This run uses the IHP SG13G2 PDK with a modified .lib file. The gates' delay, capacitance and power values were changed, so the results differ from those of the original IHP SG13G2. The other PDK files (.lef, .gds, wire RC) are unchanged.

--- src/rtl/comparator_pkg.sv ---
// Shared definitions for the registered magnitude comparator.
// Index constants locate each flag inside the one-hot cmp_result_t.
package comparator_pkg;

    localparam int CMP_LT = 0;
    localparam int CMP_EQ = 1;
    localparam int CMP_GT = 2;

    typedef logic [2:0] cmp_result_t;

endpackage : comparator_pkg

--- src/rtl/comparator_core.sv ---
// Combinational one-hot magnitude compare of two WIDTH-bit operands.
// Define COMPARATOR_SIGNED_EN to compare as two's-complement instead of unsigned.
module comparator_core
    import comparator_pkg::*;
#(
    parameter int WIDTH = 2
) (
    input  logic [WIDTH-1:0] a,
    input  logic [WIDTH-1:0] b,
    output cmp_result_t      result
);

    logic is_less;
    logic is_equal;

    always_comb begin
        is_equal = (a == b);
`ifdef COMPARATOR_SIGNED_EN
        is_less  = ($signed(a) < $signed(b));
`else
        is_less  = (a < b);
`endif
    end

    // Greater is derived from the other two so exactly one flag is always set.
    always_comb begin
        result         = '0;
        result[CMP_LT] = is_less;
        result[CMP_EQ] = is_equal;
        result[CMP_GT] = !is_less && !is_equal;
    end

endmodule : comparator_core

--- src/rtl/comparator.sv ---
// Registered comparator: one-cycle latency, flags hold when no new sample arrives.
// Signed compare is selected inside comparator_core by COMPARATOR_SIGNED_EN.
module comparator
    import comparator_pkg::*;
#(
    parameter int WIDTH = 2
) (
    input  logic             clk,
    input  logic             rst,
    input  logic             in_valid,
    input  logic [WIDTH-1:0] A,
    input  logic [WIDTH-1:0] B,
    output logic             out_valid,
    output logic             A_less_B,
    output logic             A_equal_B,
    output logic             A_greater_B
);

    cmp_result_t cmp_next;
    cmp_result_t result_q;
    logic        valid_q;

    comparator_core #(
        .WIDTH (WIDTH)
    ) u_core (
        .a      (A),
        .b      (B),
        .result (cmp_next)
    );

    // Result only updates on an accepted sample, so the last compare stays readable.
    always_ff @(posedge clk) begin
        if (rst) begin
            valid_q  <= 1'b0;
            result_q <= '0;
        end else begin
            valid_q <= in_valid;
            if (in_valid) begin
                result_q <= cmp_next;
            end
        end
    end

    assign out_valid   = valid_q;
    assign A_less_B    = result_q[CMP_LT];
    assign A_equal_B   = result_q[CMP_EQ];
    assign A_greater_B = result_q[CMP_GT];

endmodule : comparator

--- config.mk ---
export PLATFORM = ihp-sg13g2
export DESIGN_NAME = comparator
export DESIGN_NICKNAME = d
export VERILOG_FILES = /design/src/rtl/comparator_pkg.sv /design/src/rtl/comparator_core.sv /design/src/rtl/comparator.sv
export SDC_FILE = /design/constraint.sdc
export NUM_CORES = 1
export LEC_CHECK = 0
export ABC_AREA = 1
export BUFFER_PORTS_ARGS = -buffer_cell sg13g2_buf_1
export CAP_MARGIN = 20
export CORE_AREA = 18 18 81 84
export DETAILED_ROUTE_END_ITERATION = 8
export DIE_AREA = 0 0 99 102
export GPL_TIMING_DRIVEN = 0
export LIB_FILES = /design/modified/sg13g2_stdcell_typ_1p20V_25C.lib
export RECOVER_POWER = 25
export SYNTH_ARGS = -nofsm -noshare
export SYNTH_HDL_FRONTEND = slang
export SYNTH_SLANG_ARGS = --single-unit
--- constraint.sdc ---
create_clock -name clk -period 0.8 [get_ports clk]
set_input_delay 0.08 -clock clk [delete_from_list [all_inputs] [get_ports clk]]
set_output_delay 0.08 -clock clk [all_outputs]
set_load 0.005 [all_outputs]
--- ihp-sg13g2_excerpts/config.mk ---
# Excerpt of ihp-sg13g2/config.mk
# The design's config.mk overrides what is set with ?=.
export DONT_USE_CELLS += \
sg13g2_lgcp_1 \
sg13g2_sighold \
sg13g2_slgcp_1 \
sg13g2_dfrbp_2
export IO_PLACER_V ?= Metal2
export IO_PLACER_H ?= Metal3
export MIN_ROUTING_LAYER    ?= Metal2
export MAX_ROUTING_LAYER    ?= Metal5
--- ihp-sg13g2_excerpts/tech.lef ---
# Excerpt of ihp-sg13g2/lef/sg13g2_tech.lef
LAYER Metal2
  TYPE ROUTING ;
  DIRECTION VERTICAL ;
  PITCH 0.48 ;
  WIDTH 0.20 ;
END Metal2
LAYER Metal3
  TYPE ROUTING ;
  DIRECTION HORIZONTAL ;
  PITCH 0.42 ;
  WIDTH 0.20 ;
END Metal3
LAYER Metal4
  TYPE ROUTING ;
  DIRECTION VERTICAL ;
  PITCH 0.48 ;
  WIDTH 0.20 ;
END Metal4
LAYER Metal5
  TYPE ROUTING ;
  DIRECTION HORIZONTAL ;
  PITCH 0.42 ;
  WIDTH 0.20 ;
END Metal5
# Excerpt of ihp-sg13g2/lef/sg13g2_stdcell.lef
SITE CoreSite
  CLASS CORE ;
  SIZE 0.48 BY 3.78 ;
END CoreSite
--- ihp-sg13g2_excerpts/setRC.tcl ---
# Excerpt of ihp-sg13g2/setRC.tcl
# kohm/um and pF/um, for estimates until the routed wires are extracted.
set_layer_rc -layer Metal2 -resistance 2.53519E-03 -capacitance 1.69121E-04
set_layer_rc -layer Metal3 -resistance 1.54329E-03 -capacitance 1.82832E-04
set_layer_rc -layer Metal4 -resistance 6.31424E-04 -capacitance 1.66454E-04
set_layer_rc -layer Metal5 -resistance 6.84051E-04 -capacitance 8.57431E-05
set_wire_rc -signal -resistance 2.07259E-03 -capacitance 1.73072E-04
set_wire_rc -clock -resistance 2.48603E-03 -capacitance 1.44812E-04
--- ihp-sg13g2_excerpts/modified/cells.lib ---
/* Modified .lib (not the original IHP SG13G2 values) */
/* Excerpt of the modified library that the flow read. It holds, for a selection of cell families,
   the type with the most total area after synthesis of the first run. Some cells of the worst setup
   path after layout of the first run are included. Delay tables are given for some arcs of that
   path, cut to the rows and columns near its slews and loads. Of an arc's conditions, only those
   that set its delay on the path are kept. Further tables are examples, with their first few index
   points only. Other cells, attributes and tables are omitted. */
/* /design/modified/sg13g2_stdcell_typ_1p20V_25C.lib (modified) */
library (sg13g2_stdcell_typ_1p20V_25C) {
  delay_model : table_lookup;
  capacitive_load_unit (1,pf);
  leakage_power_unit : "1pW";
  time_unit : "1ns";
  voltage_unit : "1V";
  input_threshold_pct_fall : 50;
  input_threshold_pct_rise : 50;
  nom_voltage : 1.2;
  output_threshold_pct_fall : 50;
  output_threshold_pct_rise : 50;
  slew_lower_threshold_pct_fall : 20;
  slew_lower_threshold_pct_rise : 20;
  slew_upper_threshold_pct_fall : 80;
  slew_upper_threshold_pct_rise : 80;
  power_lut_template (POWER_7x7ds1) {
    variable_1 : input_transition_time;
    variable_2 : total_output_net_capacitance;
  }
  lu_table_template (TIMING_DELAY_7x7ds1) {
    variable_1 : input_net_transition;
    variable_2 : total_output_net_capacitance;
  }
  power_lut_template (passive_POWER_7x1ds1) {
    variable_1 : input_transition_time;
  }
  cell (sg13g2_a21oi_1) {
    area : 9.072;
    pin (Y) {
      direction : "output";
      function : "!((A1*A2)+B1)";
      max_capacitance : 0.3;
      timing () {
        related_pin : "B1";
        timing_sense : negative_unate;
        timing_type : combinational;
        when : "(A1 * !A2)";
        cell_rise (TIMING_DELAY_7x7ds1) {
          index_1 ("0.0186, 0.0966, 0.174");
          index_2 ("0.001, 0.0234");
          values ( \
            "0.0252235, 0.101393", \
            "0.0407403, 0.121478", \
            "0.0501958, 0.140632" \
          );
        }
      }
    }
    pin (A1) {
      direction : "input";
      capacitance : 0.00310434;
      rise_capacitance : 0.0030755;
      fall_capacitance : 0.00313318;
    }
    pin (A2) {
      direction : "input";
      capacitance : 0.00314097;
      rise_capacitance : 0.00318869;
      fall_capacitance : 0.00309325;
    }
    pin (B1) {
      direction : "input";
      capacitance : 0.00296464;
      rise_capacitance : 0.00303726;
      fall_capacitance : 0.00289202;
    }
  }
  cell (sg13g2_a21oi_2) {
    area : 14.5152;
    cell_leakage_power : 416.682;
    pin (Y) {
      direction : "output";
      function : "!((A1*A2)+B1)";
      max_capacitance : 0.6;
      internal_power () {
        related_pin : "B1";
        rise_power (POWER_7x7ds1) {
          index_1 ("0.0186, 0.0966");
          index_2 ("0.001, 0.0468");
          values ( \
            "0.00349519, 0.00429928", \
            "0.00348439, 0.00395148" \
          );
        }
      }
    }
    pin (A1) {
      direction : "input";
      capacitance : 0.00598743;
      rise_capacitance : 0.00593085;
      fall_capacitance : 0.006044;
    }
    pin (A2) {
      direction : "input";
      capacitance : 0.00626269;
      rise_capacitance : 0.0063565;
      fall_capacitance : 0.00616888;
    }
    pin (B1) {
      direction : "input";
      capacitance : 0.00580931;
      rise_capacitance : 0.0059551;
      fall_capacitance : 0.00566352;
    }
  }
  cell (sg13g2_buf_1) {
    area : 7.2576;
    pin (X) {
      direction : "output";
      function : "A";
      max_capacitance : 0.3;
      timing () {
        related_pin : "A";
        timing_sense : positive_unate;
        timing_type : combinational;
        cell_rise (TIMING_DELAY_7x7ds1) {
          index_1 ("0.0186, 0.0966");
          index_2 ("0.001, 0.0234");
          values ( \
            "0.0328026, 0.0761079", \
            "0.054763, 0.0984905" \
          );
        }
      }
    }
    pin (A) {
      direction : "input";
      capacitance : 0.00212759;
      rise_capacitance : 0.00215517;
      fall_capacitance : 0.00210001;
    }
  }
  cell (sg13g2_dfrbpq_1) {
    area : 48.9888;
    cell_leakage_power : 673.881;
    pin (Q) {
      direction : "output";
      function : "IQ";
      max_capacitance : 0.3;
      timing () {
        related_pin : "CLK";
        timing_sense : non_unate;
        timing_type : rising_edge;
        cell_rise (TIMING_DELAY_7x7ds1) {
          index_1 ("0.0186, 0.0966");
          index_2 ("0.001, 0.0234, 0.039");
          values ( \
            "0.0937872, 0.132934, 0.158923", \
            "0.11633, 0.155821, 0.18188" \
          );
        }
      }
    }
    pin (CLK) {
      direction : "input";
      capacitance : 0.00246502;
      rise_capacitance : 0.00264272;
      fall_capacitance : 0.00225769;
      internal_power () {
        rise_power (passive_POWER_7x1ds1) {
          index_1 ("0.0186, 0.0966");
          values ( \
            "0.0104945, 0.0101275" \
          );
        }
      }
    }
    pin (D) {
      direction : "input";
      capacitance : 0.00126346;
      rise_capacitance : 0.00125448;
      fall_capacitance : 0.00127245;
    }
    pin (RESET_B) {
      direction : "input";
      capacitance : 0.00452713;
      rise_capacitance : 0.00453597;
      fall_capacitance : 0.00451976;
    }
    ff (IQ,IQN) {
      clear : "RESET_B'";
      clocked_on : "CLK";
      next_state : "D";
    }
  }
  cell (sg13g2_inv_1) {
    area : 5.4432;
    pin (Y) {
      direction : "output";
      function : "!(A)";
      max_capacitance : 0.3;
      timing () {
        related_pin : "A";
        timing_sense : negative_unate;
        timing_type : combinational;
        cell_fall (TIMING_DELAY_7x7ds1) {
          index_1 ("0.0186, 0.0966");
          index_2 ("0.001, 0.0234");
          values ( \
            "0.0200826, 0.0728697", \
            "0.040081, 0.119028" \
          );
        }
      }
    }
    pin (A) {
      direction : "input";
      capacitance : 0.00212191;
      rise_capacitance : 0.00216021;
      fall_capacitance : 0.00208363;
    }
  }
  cell (sg13g2_inv_8) {
    area : 18.144;
    cell_leakage_power : 977.378;
    pin (Y) {
      direction : "output";
      function : "!(A)";
      max_capacitance : 2.4;
    }
    pin (A) {
      direction : "input";
      capacitance : 0.0166135;
      rise_capacitance : 0.0169106;
      fall_capacitance : 0.0163165;
    }
  }
  cell (sg13g2_nand2_1) {
    area : 7.2576;
    cell_leakage_power : 84.4954;
    pin (Y) {
      direction : "output";
      function : "!(A*B)";
      max_capacitance : 0.3;
      timing () {
        related_pin : "A";
        timing_sense : negative_unate;
        timing_type : combinational;
        cell_rise (TIMING_DELAY_7x7ds1) {
          index_1 ("0.0186, 0.0966");
          index_2 ("0.001, 0.0234");
          values ( \
            "0.0179472, 0.0686196", \
            "0.0345274, 0.102315" \
          );
        }
      }
    }
    pin (A) {
      direction : "input";
      capacitance : 0.00331882;
      rise_capacitance : 0.00336679;
      fall_capacitance : 0.00327085;
    }
    pin (B) {
      direction : "input";
      capacitance : 0.00342484;
      rise_capacitance : 0.00356043;
      fall_capacitance : 0.00328923;
    }
  }
  cell (sg13g2_nor2_2) {
    area : 10.8864;
    cell_leakage_power : 150.934;
    pin (Y) {
      direction : "output";
      function : "!(A+B)";
      max_capacitance : 0.3;
      internal_power () {
        related_pin : "B";
        rise_power (POWER_7x7ds1) {
          index_1 ("0.0186, 0.0966");
          index_2 ("0.001, 0.0234");
          values ( \
            "0.00310247, 0.00369256", \
            "0.00306721, 0.00327735" \
          );
        }
      }
    }
    pin (A) {
      direction : "input";
      capacitance : 0.00458462;
      rise_capacitance : 0.0045485;
      fall_capacitance : 0.00462074;
    }
    pin (B) {
      direction : "input";
      capacitance : 0.00442741;
      rise_capacitance : 0.00454338;
      fall_capacitance : 0.00431143;
    }
  }
  cell (sg13g2_nor2b_1) {
    area : 9.072;
    pin (Y) {
      direction : "output";
      function : "!(A+!B_N)";
      max_capacitance : 0.3;
      timing () {
        related_pin : "B_N";
        timing_sense : positive_unate;
        timing_type : combinational;
        cell_rise (TIMING_DELAY_7x7ds1) {
          index_1 ("0.0186, 0.0966");
          index_2 ("0.001, 0.0234, 0.039");
          values ( \
            "0.0452911, 0.128015, 0.184586", \
            "0.0664203, 0.149301, 0.206045" \
          );
        }
      }
    }
    pin (A) {
      direction : "input";
      capacitance : 0.00230955;
      rise_capacitance : 0.00236793;
      fall_capacitance : 0.00225117;
    }
    pin (B_N) {
      direction : "input";
      capacitance : 0.00179008;
      rise_capacitance : 0.00181394;
      fall_capacitance : 0.00176623;
    }
  }
  cell (sg13g2_nor3_2) {
    area : 16.3296;
    pin (Y) {
      direction : "output";
      function : "!(A+B+C)";
      max_capacitance : 0.6;
      timing () {
        related_pin : "C";
        timing_sense : negative_unate;
        timing_type : combinational;
        cell_fall (TIMING_DELAY_7x7ds1) {
          index_1 ("0.0186, 0.0966, 0.174");
          index_2 ("0.001, 0.0468, 0.078");
          values ( \
            "0.013807, 0.0472744, 0.0690556", \
            "0.027336, 0.0765204, 0.100095", \
            "0.0342661, 0.0984041, 0.126073" \
          );
        }
      }
    }
    pin (A) {
      direction : "input";
      capacitance : 0.00455016;
      rise_capacitance : 0.00449819;
      fall_capacitance : 0.00460212;
    }
    pin (B) {
      direction : "input";
      capacitance : 0.00454392;
      rise_capacitance : 0.00454262;
      fall_capacitance : 0.00454522;
    }
    pin (C) {
      direction : "input";
      capacitance : 0.00440176;
      rise_capacitance : 0.00453709;
      fall_capacitance : 0.00426643;
    }
  }
  cell (sg13g2_tiehi) {
    area : 7.2576;
    cell_leakage_power : 112.068;
    pin (L_HI) {
      direction : "output";
      function : "1";
    }
  }
}
(results with the modified .lib)
The excerpt's cells in the synthesized netlist of the first run
{"cell_type": "dfrbpq_1", "count": 4, "total_area_um2": 196.0}
{"cell_type": "nor2_2", "count": 4, "total_area_um2": 43.5}
{"cell_type": "nor2b_1", "count": 4, "total_area_um2": 36.3}
{"cell_type": "a21oi_2", "count": 2, "total_area_um2": 29.0}
{"cell_type": "a21oi_1", "count": 3, "total_area_um2": 27.2}
{"cell_type": "inv_8", "count": 1, "total_area_um2": 18.1}
{"cell_type": "nor3_2", "count": 1, "total_area_um2": 16.3}
{"cell_type": "nand2_1", "count": 2, "total_area_um2": 14.5}
{"cell_type": "inv_1", "count": 2, "total_area_um2": 10.9}
{"cell_type": "tiehi", "count": 1, "total_area_um2": 7.3}
{"cell_type": "other types (6)", "count": 6, "total_area_um2": 58.1}
{"cell_type": "all cells", "count": 30, "total_area_um2": 457.2}

Cell delays on the worst setup path of the routed design of the first run
Extracted parasitics: loads include the wires, and delays are computed at the effective capacitance, not at the whole load.
{"block": "layout_path_start", "kind": "input to register", "port_arrival_ns": 0.0800}
{"cell_type": "buf_1", "arc": "A to X", "edge_in_out": "rise to rise", "wire_delay_in_ns": 0.0000, "in_slew_ns": 0.0001, "load_cap_pF": 0.0063, "cell_delay_ns": 0.0377}
{"cell_type": "inv_1", "arc": "A to Y", "edge_in_out": "rise to fall", "wire_delay_in_ns": 0.0001, "in_slew_ns": 0.0223, "load_cap_pF": 0.0207, "cell_delay_ns": 0.0684}
{"cell_type": "a21oi_1", "arc": "B1 to Y", "edge_in_out": "fall to rise", "wire_delay_in_ns": 0.0002, "in_slew_ns": 0.0691, "load_cap_pF": 0.0114, "cell_delay_ns": 0.0718}
{"cell_type": "nor2b_1", "arc": "B_N to Y", "edge_in_out": "rise to rise", "wire_delay_in_ns": 0.0000, "in_slew_ns": 0.0690, "load_cap_pF": 0.0060, "cell_delay_ns": 0.0774}
{"cell_type": "nor3_2", "arc": "C to Y", "edge_in_out": "rise to fall", "wire_delay_in_ns": 0.0000, "in_slew_ns": 0.0416, "load_cap_pF": 0.0042, "cell_delay_ns": 0.0204}
{"block": "layout_path_end", "arrival_time_ns": 0.3562, "t_required_ns": 0.8154, "setup_slack_ns": 0.4592}

(results with the modified .lib)
==> results of run 1 <==
-- final timing paths --
| kind | end | slack [ps] |
|---|---|---|
| max | result_q[0] | 460 |
| min | result_q[2] | 90 |
| max reg2reg | result_q[1] | 530 |
| min reg2reg | result_q[0] | 180 |
-- registers in the layout, summed over array words and instances, names as in the netlist --
name,cells
out_valid,1
result_q,3
-- cell families after synthesis --
| group | Yosys count | share of synthesized area (%) |
|---|---|---|
| simple gates | 15 | 32.9 |
| compound gates | 5 | 12.3 |
| other cells | 1 | 1.59 |
| flops | 4 | 42.9 |
| buf+inv | 5 | 10.3 |
-- synthesized netlist by cell type --
| master | count |
|---|---|
| nor3_2 | 1 |
| a21oi_2 | 2 |
| dfrbpq_1 | 4 |
| nor2b_1 | 4 |
| nor2b_2 | 1 |
| tiehi | 1 |
| inv_8 | 1 |
| nor3_1 | 1 |
| nor2_1 | 1 |
| inv_1 | 2 |
| nand2_2 | 1 |
| inv_4 | 1 |
| a21oi_1 | 3 |
| nand2_1 | 2 |
| nor2_2 | 4 |
| inv_2 | 1 |
-- metal layers --
metal / routed length (um) / GRT usage (%)
Metal5: 0 / 0
Metal4: 0 / 0
Metal3: 263 / 1.60
Metal2: 641 / 4.70
-- stage by stage --
stage / util [%] / instance area (um^2)
floorplan: - / 479
global route: 14.0 / 561
CTS: 14.4 / 579
detailed placement: 13.8 / 552
finish: 14.0 / 561
global placement: 13.8 / 552
-- power groups by stage --
stage / Sequential [uW] / Clock (uW) / Combinational (uW)
final: 273 / 95.2 / 47.7
after global routing: 274 / 113 / 55.6
after CTS: 273 / 97.9 / 51.4
after detailed placement: 275 / 0 / 51.3
after global placement: 274 / 0 / 49.6
after floorplan: 275 / 0 / 28.3
-- final cells by class --
| cell class | count | area, um^2 |
|---|---|---|
| clock buffer | 3 | 27.2 |
| fill | 320 | 3450 |
| inverter | 5 | 34.5 |
| multi-input combinational | 20 | 201 |
| sequential | 4 | 196 |
| tie | 4 | 29.0 |
| timing repair buffer | 10 | 72.6 |
-- cells in the final DEF, fill, tap and decap left out, drive strengths merged --
| cell | count |
|---|---|
| nor2 | 5 |
| nor2b | 5 |
| inv | 5 |
| nand2 | 3 |
| a21oi | 5 |
| tiehi | 4 |
| nor3 | 2 |
| dfrbpq | 4 |
| buf | 13 |
==> flow_metrics.py, run 1 <==
metrics = {
    "route": {
        "wl_per_cell_um": 19.7,
        "vias": 202,
        "wirelength_um": 905,
        "final_antenna_net_count": 0,
        "drc_errors": 0,
        "drt_iter0_markers": 25,
        "vias_per_cell": 4.39,
        "drt_first_pass_iters": 2,
    },
    "worst_hold_path": {
        "min_from": "rst",
        "hold-path-cell-count": 2,
        "hold_class": "input port to flop",
    },
    "worst_setup_path": {
        "cp.depth": 5,
        "cp.required_ps": 820,
        "worstSetupStartpointType": "input port",
        "worstPathCellList": "buf_1 -> inv_1 -> a21oi_1 -> nor2b_1 -> nor3_2",
        "endpoint_kind": "flop",
        "crit_path_max_fanout": 5,
        "crit_start": "in_valid",
        "r2r-start": "result_q[1]",
        "rr_worst_depth": 3,
        "slowest_delay_ps": 80,
        "cp_top_family": "buffers and inverters",
        "critPathKind": "input port to flop",
        "crit_buf_inv": 2,
        "slowest_stage": "nor2b_1",
        "critical_path_arrival_ps": 360,
    },
    "power_and_ir_drop": {
        "clkPwrFrac_pct": 22.9,
        "netSwitchingFraction_pct": 17.8,
        "p_sw_uw": 74.2,
        "power_density_nw_per_um2": 742,
        "total_power_uw": 416,
        "p_seq_share_pct": 65.7,
        "leakage_uw": 0.405,
        "intPower_uw": 341,
        "ir_worst_vdd_v": 0.00103,
        "pwr-share-comb_pct": 11.5,
    },
    "run": {
        "drv_cap": 0,
    },
    "logic_synthesis": {
        "synth_cells": 30,
        "yosys-top-cells-area": "dfrbpq_1, nor2_2, nor2b_1",
        "seq_area_frac_synth_pct": 42.9,
        "synth_top_area_cell": "dfrbpq_1",
        "avgSynthCellArea_um2": 15.2,
        "synth-seq-cells": 4,
        "syn_area_um2": 457,
        "synth_cell_type_count": 16,
        "synth_warnings": 1,
        "yosys.area.top_type_share_pct": 42.9,
    },
    "timing": {
        "timing.fmax_mhz": 2930,
        "slew_headroom_pct": 96.4,
        "finalHoldWorstSlack_ps": 85.6,
        "setup-tns-final_ps": 0,
        "hold_viol_final": 0,
        "report.final.slew_viol_count": 0,
        "setup_ws_ps": 459,
        "rsz0062_at_grt": "false",
        "fin_worst_skew_ps": 0,
        "fanout_violations": 0,
        "period_share_pct": 42.6,
        "worst_pin_slew_ps": 91.4,
        "setup_viol": 0,
        "fin_crit_ps": 341,
    },
    "finish": {
        "finalNonFillerCells": 46,
        "synthToLayoutAreaGrowth_pct": 22.6,
        "drive_gt1_share_pct": 28.3,
        "fin_nets": 55,
        "diodes": 0,
    },
    "floorplanning": {
        "rows": 17,
        "die_area_um2": 10100,
        "chipWidth_um": 99,
        "num_io_pins": 11,
        "die_h_um": 102,
        "taps": 0,
        "core_um2": 4010,
        "start_util_pct": 11.4,
    },
    "placed_design": {
        "io_buffers": 10,
        "hpwl_um": 817,
        "pre_cts_slack_ps": 398,
        "dp.cells": 43,
        "gp_congestion": 0.436,
    },
    "clock_network": {
        "cts_tree": "done",
        "clkTransAtPathRegs_ps": 20,
        "cts_sinks": 4,
        "cts.htree.levels": 1,
        "cts_setup_buffers": 0,
        "clock_latency_ps": 80,
        "cts_resized": 0,
        "clock_path_buffers": 2,
        "cts_hold_buf": 0,
        "cts_root_buf": "buf_2",
        "cts_inserted_buffers": 3,
    },
    "global_route": {
        "overflow": 0,
        "grt_pass1_wl_um": 1490,
        "antenna_found_initial": 0,
        "grt_pass1_vias": 232,
        "grt_max_degree": 6,
        "grt_util_all_layers_pct": 1.49,
    },
    "status": {
        "outcome": "finished clean",
    },
}
No activity file was read; power rests on OpenSTA's default activity.
==> inputs of run 2 (changes only) <==
Settings changed: ABC_AREA 1 to 0.
(results with the modified .lib)
==> run 2 against run 1 <==
  * Register-to-register slack got worse by 40 ps
  * Flip-flop and latch count unchanged
  * Clock skew unchanged
  * Hold slack improved by 1.5 ps
  * Combinational power decreased by 10%
  * Synthesized cell count is 20% lower
  * Clock-buffer cell count is the same
  * Sequential power hardly changed
  * Highest routed layer unchanged
  * Fmax rose by 0.69%
==> flow_metrics.py, run 2 <==
metrics = {
    "clock_network": {
        "cts_resized": 0,
        "clkTransAtPathRegs_ps": 20,
        "cts_hold_buf": 0,
        "cts_root_buf": "buf_2",
        "cts.htree.levels": 1,
        "cts_sinks": 4,
        "cts_tree": "done",
        "clock_path_buffers": 2,
        "cts_inserted_buffers": 3,
        "cts_setup_buffers": 0,
        "clock_latency_ps": 80,
    },
    "floorplanning": {
        "rows": 17,
        "chipWidth_um": 99,
        "start_util_pct": 9.64,
        "taps": 0,
        "num_io_pins": 11,
        "core_um2": 4010,
        "die_area_um2": 10100,
        "die_h_um": 102,
    },
    "timing": {
        "period_share_pct": 42.3,
        "fanout_violations": 0,
        "setup_ws_ps": 462,
        "timing.fmax_mhz": 2950,
        "fin_crit_ps": 338,
        "hold_viol_final": 0,
        "report.final.slew_viol_count": 0,
        "setup-tns-final_ps": 0,
        "slew_headroom_pct": 97.0,
        "worst_pin_slew_ps": 76.2,
        "rsz0062_at_grt": "false",
        "fin_worst_skew_ps": 0,
        "setup_viol": 0,
    },
    "finish": {
        "largest_reg_flops": 3,
        "finalNonFillerCells": 40,
        "drive_gt1_share_pct": 10.0,
        "regMostFlops": "result_q",
        "diodes": 0,
        "synthToLayoutAreaGrowth_pct": 31.5,
        "final_common_cell": "buf_1",
        "fin_nets": 49,
        "final_cell_mix": "buf_1, nand2b_1, dfrbpq_1, tiehi, buf_2",
    },
    "logic_synthesis": {
        "synth-seq-cells": 4,
        "synth_warnings": 1,
        "synth_cells": 24,
        "seq_area_frac_synth_pct": 50.7,
        "yosys-top-cells-area": "dfrbpq_1, nand2b_1, xnor2_1",
        "synth_most_common_cell": "nand2b_1",
        "yosys.area.top_type_share_pct": 50.7,
        "avgSynthCellArea_um2": 16.1,
        "synth_ff_type": "dfrbpq_1",
        "synth_cell_type_count": 12,
        "ys_top_cells_by_count": "nand2b_1, dfrbpq_1",
        "syn_area_um2": 386,
        "synth_top_area_cell": "dfrbpq_1",
    },
    "route": {
        "wirelength_um": 831,
        "final_antenna_net_count": 0,
        "drc_errors": 0,
        "drt_iter0_markers": 13,
        "wl_per_cell_um": 20.8,
        "vias": 188,
        "vias_per_cell": 4.70,
        "drt_first_pass_iters": 2,
    },
    "run": {
        "drv_cap": 0,
    },
    "worst_hold_path": {
        "hold_class": "input port to flop",
        "min_to": "result_q[1]",
        "min_from": "rst",
        "hold-path-cell-count": 2,
    },
    "global_route": {
        "grt_pass1_wl_um": 1440,
        "overflow": 0,
        "grt_util_all_layers_pct": 1.45,
        "grt_max_degree": 6,
        "antenna_found_initial": 0,
        "grt_pass1_vias": 233,
    },
    "worst_setup_path": {
        "critPathKind": "input port to flop",
        "rrSetupSlack_ps": 490,
        "cp.required_ps": 810,
        "rr_worst_depth": 3,
        "r2r-start": "result_q[2]",
        "reg2reg_to": "result_q[2]",
        "crit_path_max_fanout": 3,
        "endpoint_kind": "flop",
        "worstSetupStartpointType": "input port",
        "critical_path_arrival_ps": 350,
    },
    "power_and_ir_drop": {
        "leakage_uw": 0.416,
        "ir_worst_vdd_v": 0.00303,
        "power_density_nw_per_um2": 812,
    },
    "placed_design": {
        "gp_congestion": 0.494,
        "io_buffers": 10,
        "hpwl_um": 753,
        "pre_cts_slack_ps": 376,
        "dp.cells": 37,
    },
    "status": {
        "outcome": "finished clean",
    },
}
-- run 2: cell count changes in the layout (fill, tap and decap cells not counted), sizes merged --
| cell | previous run | this run |
|---|---|---|
| xnor2 | 0 | 2 |
| nand2b | 0 | 5 |
| a21o | 0 | 1 |
| inv | 5 | 2 |
| nor2b | 5 | 3 |
| nand3 | 0 | 1 |
| nor2 | 5 | 0 |
| a21oi | 5 | 2 |
| o21ai | 0 | 2 |
| nor3 | 2 | 1 |
| nand2 | 3 | 0 |
-- run 2: logic make-up after synthesis --
group	after synthesis	share of synthesized area (%)
compound gates	5	12.7
xor+xnor	2	7.51
buf+inv	2	2.82
flops	4	50.7
other cells	1	1.88
simple gates	10	24.4
-- run 2: per-stage QoR --
stage / instance area, um^2 / power, uW / hold slack [ps] / utilization [%]
after detailed placement: 481 / 317 / 173 / 12.0
final: 508 / 413 / 87.1 / 12.7
after CTS: 508 / 416 / 85.0 / 12.7
after floorplan: 408 / 297 / 110 / -
after global placement: 481 / 315 / 170 / 12.0
after global routing: 508 / 440 / 97.8 / 12.7
-- run 2: worst max-delay path: stages --
cell and delay (ps):
buf_1 60, xnor2_1 90, nand3_1 80, a21oi_1 50
-- run 2: cell type report --
| type | instances | area, um^2 |
|---|---|---|
| clock buffer | 3 | 27.2 |
| inverter | 2 | 10.9 |
| sequential | 4 | 196 |
| fill | 309 | 3500 |
| timing repair buffer | 10 | 72.6 |
| multi-input combinational | 17 | 172 |
| tie | 4 | 29.0 |
-- run 2: worst max path at each step --
stage	from	to	slack, ps	cells past startpoint
final	B[1]	result_q[1]	460	4
after global routing	B[1]	result_q[1]	420	4
after CTS	B[1]	result_q[1]	460	4
after detailed placement	B[1]	result_q[1]	380	4
after global placement	B[1]	result_q[1]	390	4
after floorplan	A[1]	result_q[1]	470	3
-- run 2: routing by layer --
layer   wire length, um  global-route usage, %  vias up
Metal2              442                   3.76       79
Metal4                0                      0        0
Metal5                0                      0        -
Metal3              389                   2.19        0
Metal1                -                      -      109
-- run 2: power by group --
part	internal (uW)	switching [uW]	total [uW]
Clock	52.6	44.9	98.0
Sequential	270	2.33	272
Combinational	20.6	22.2	42.8
Total	343	69.4	413
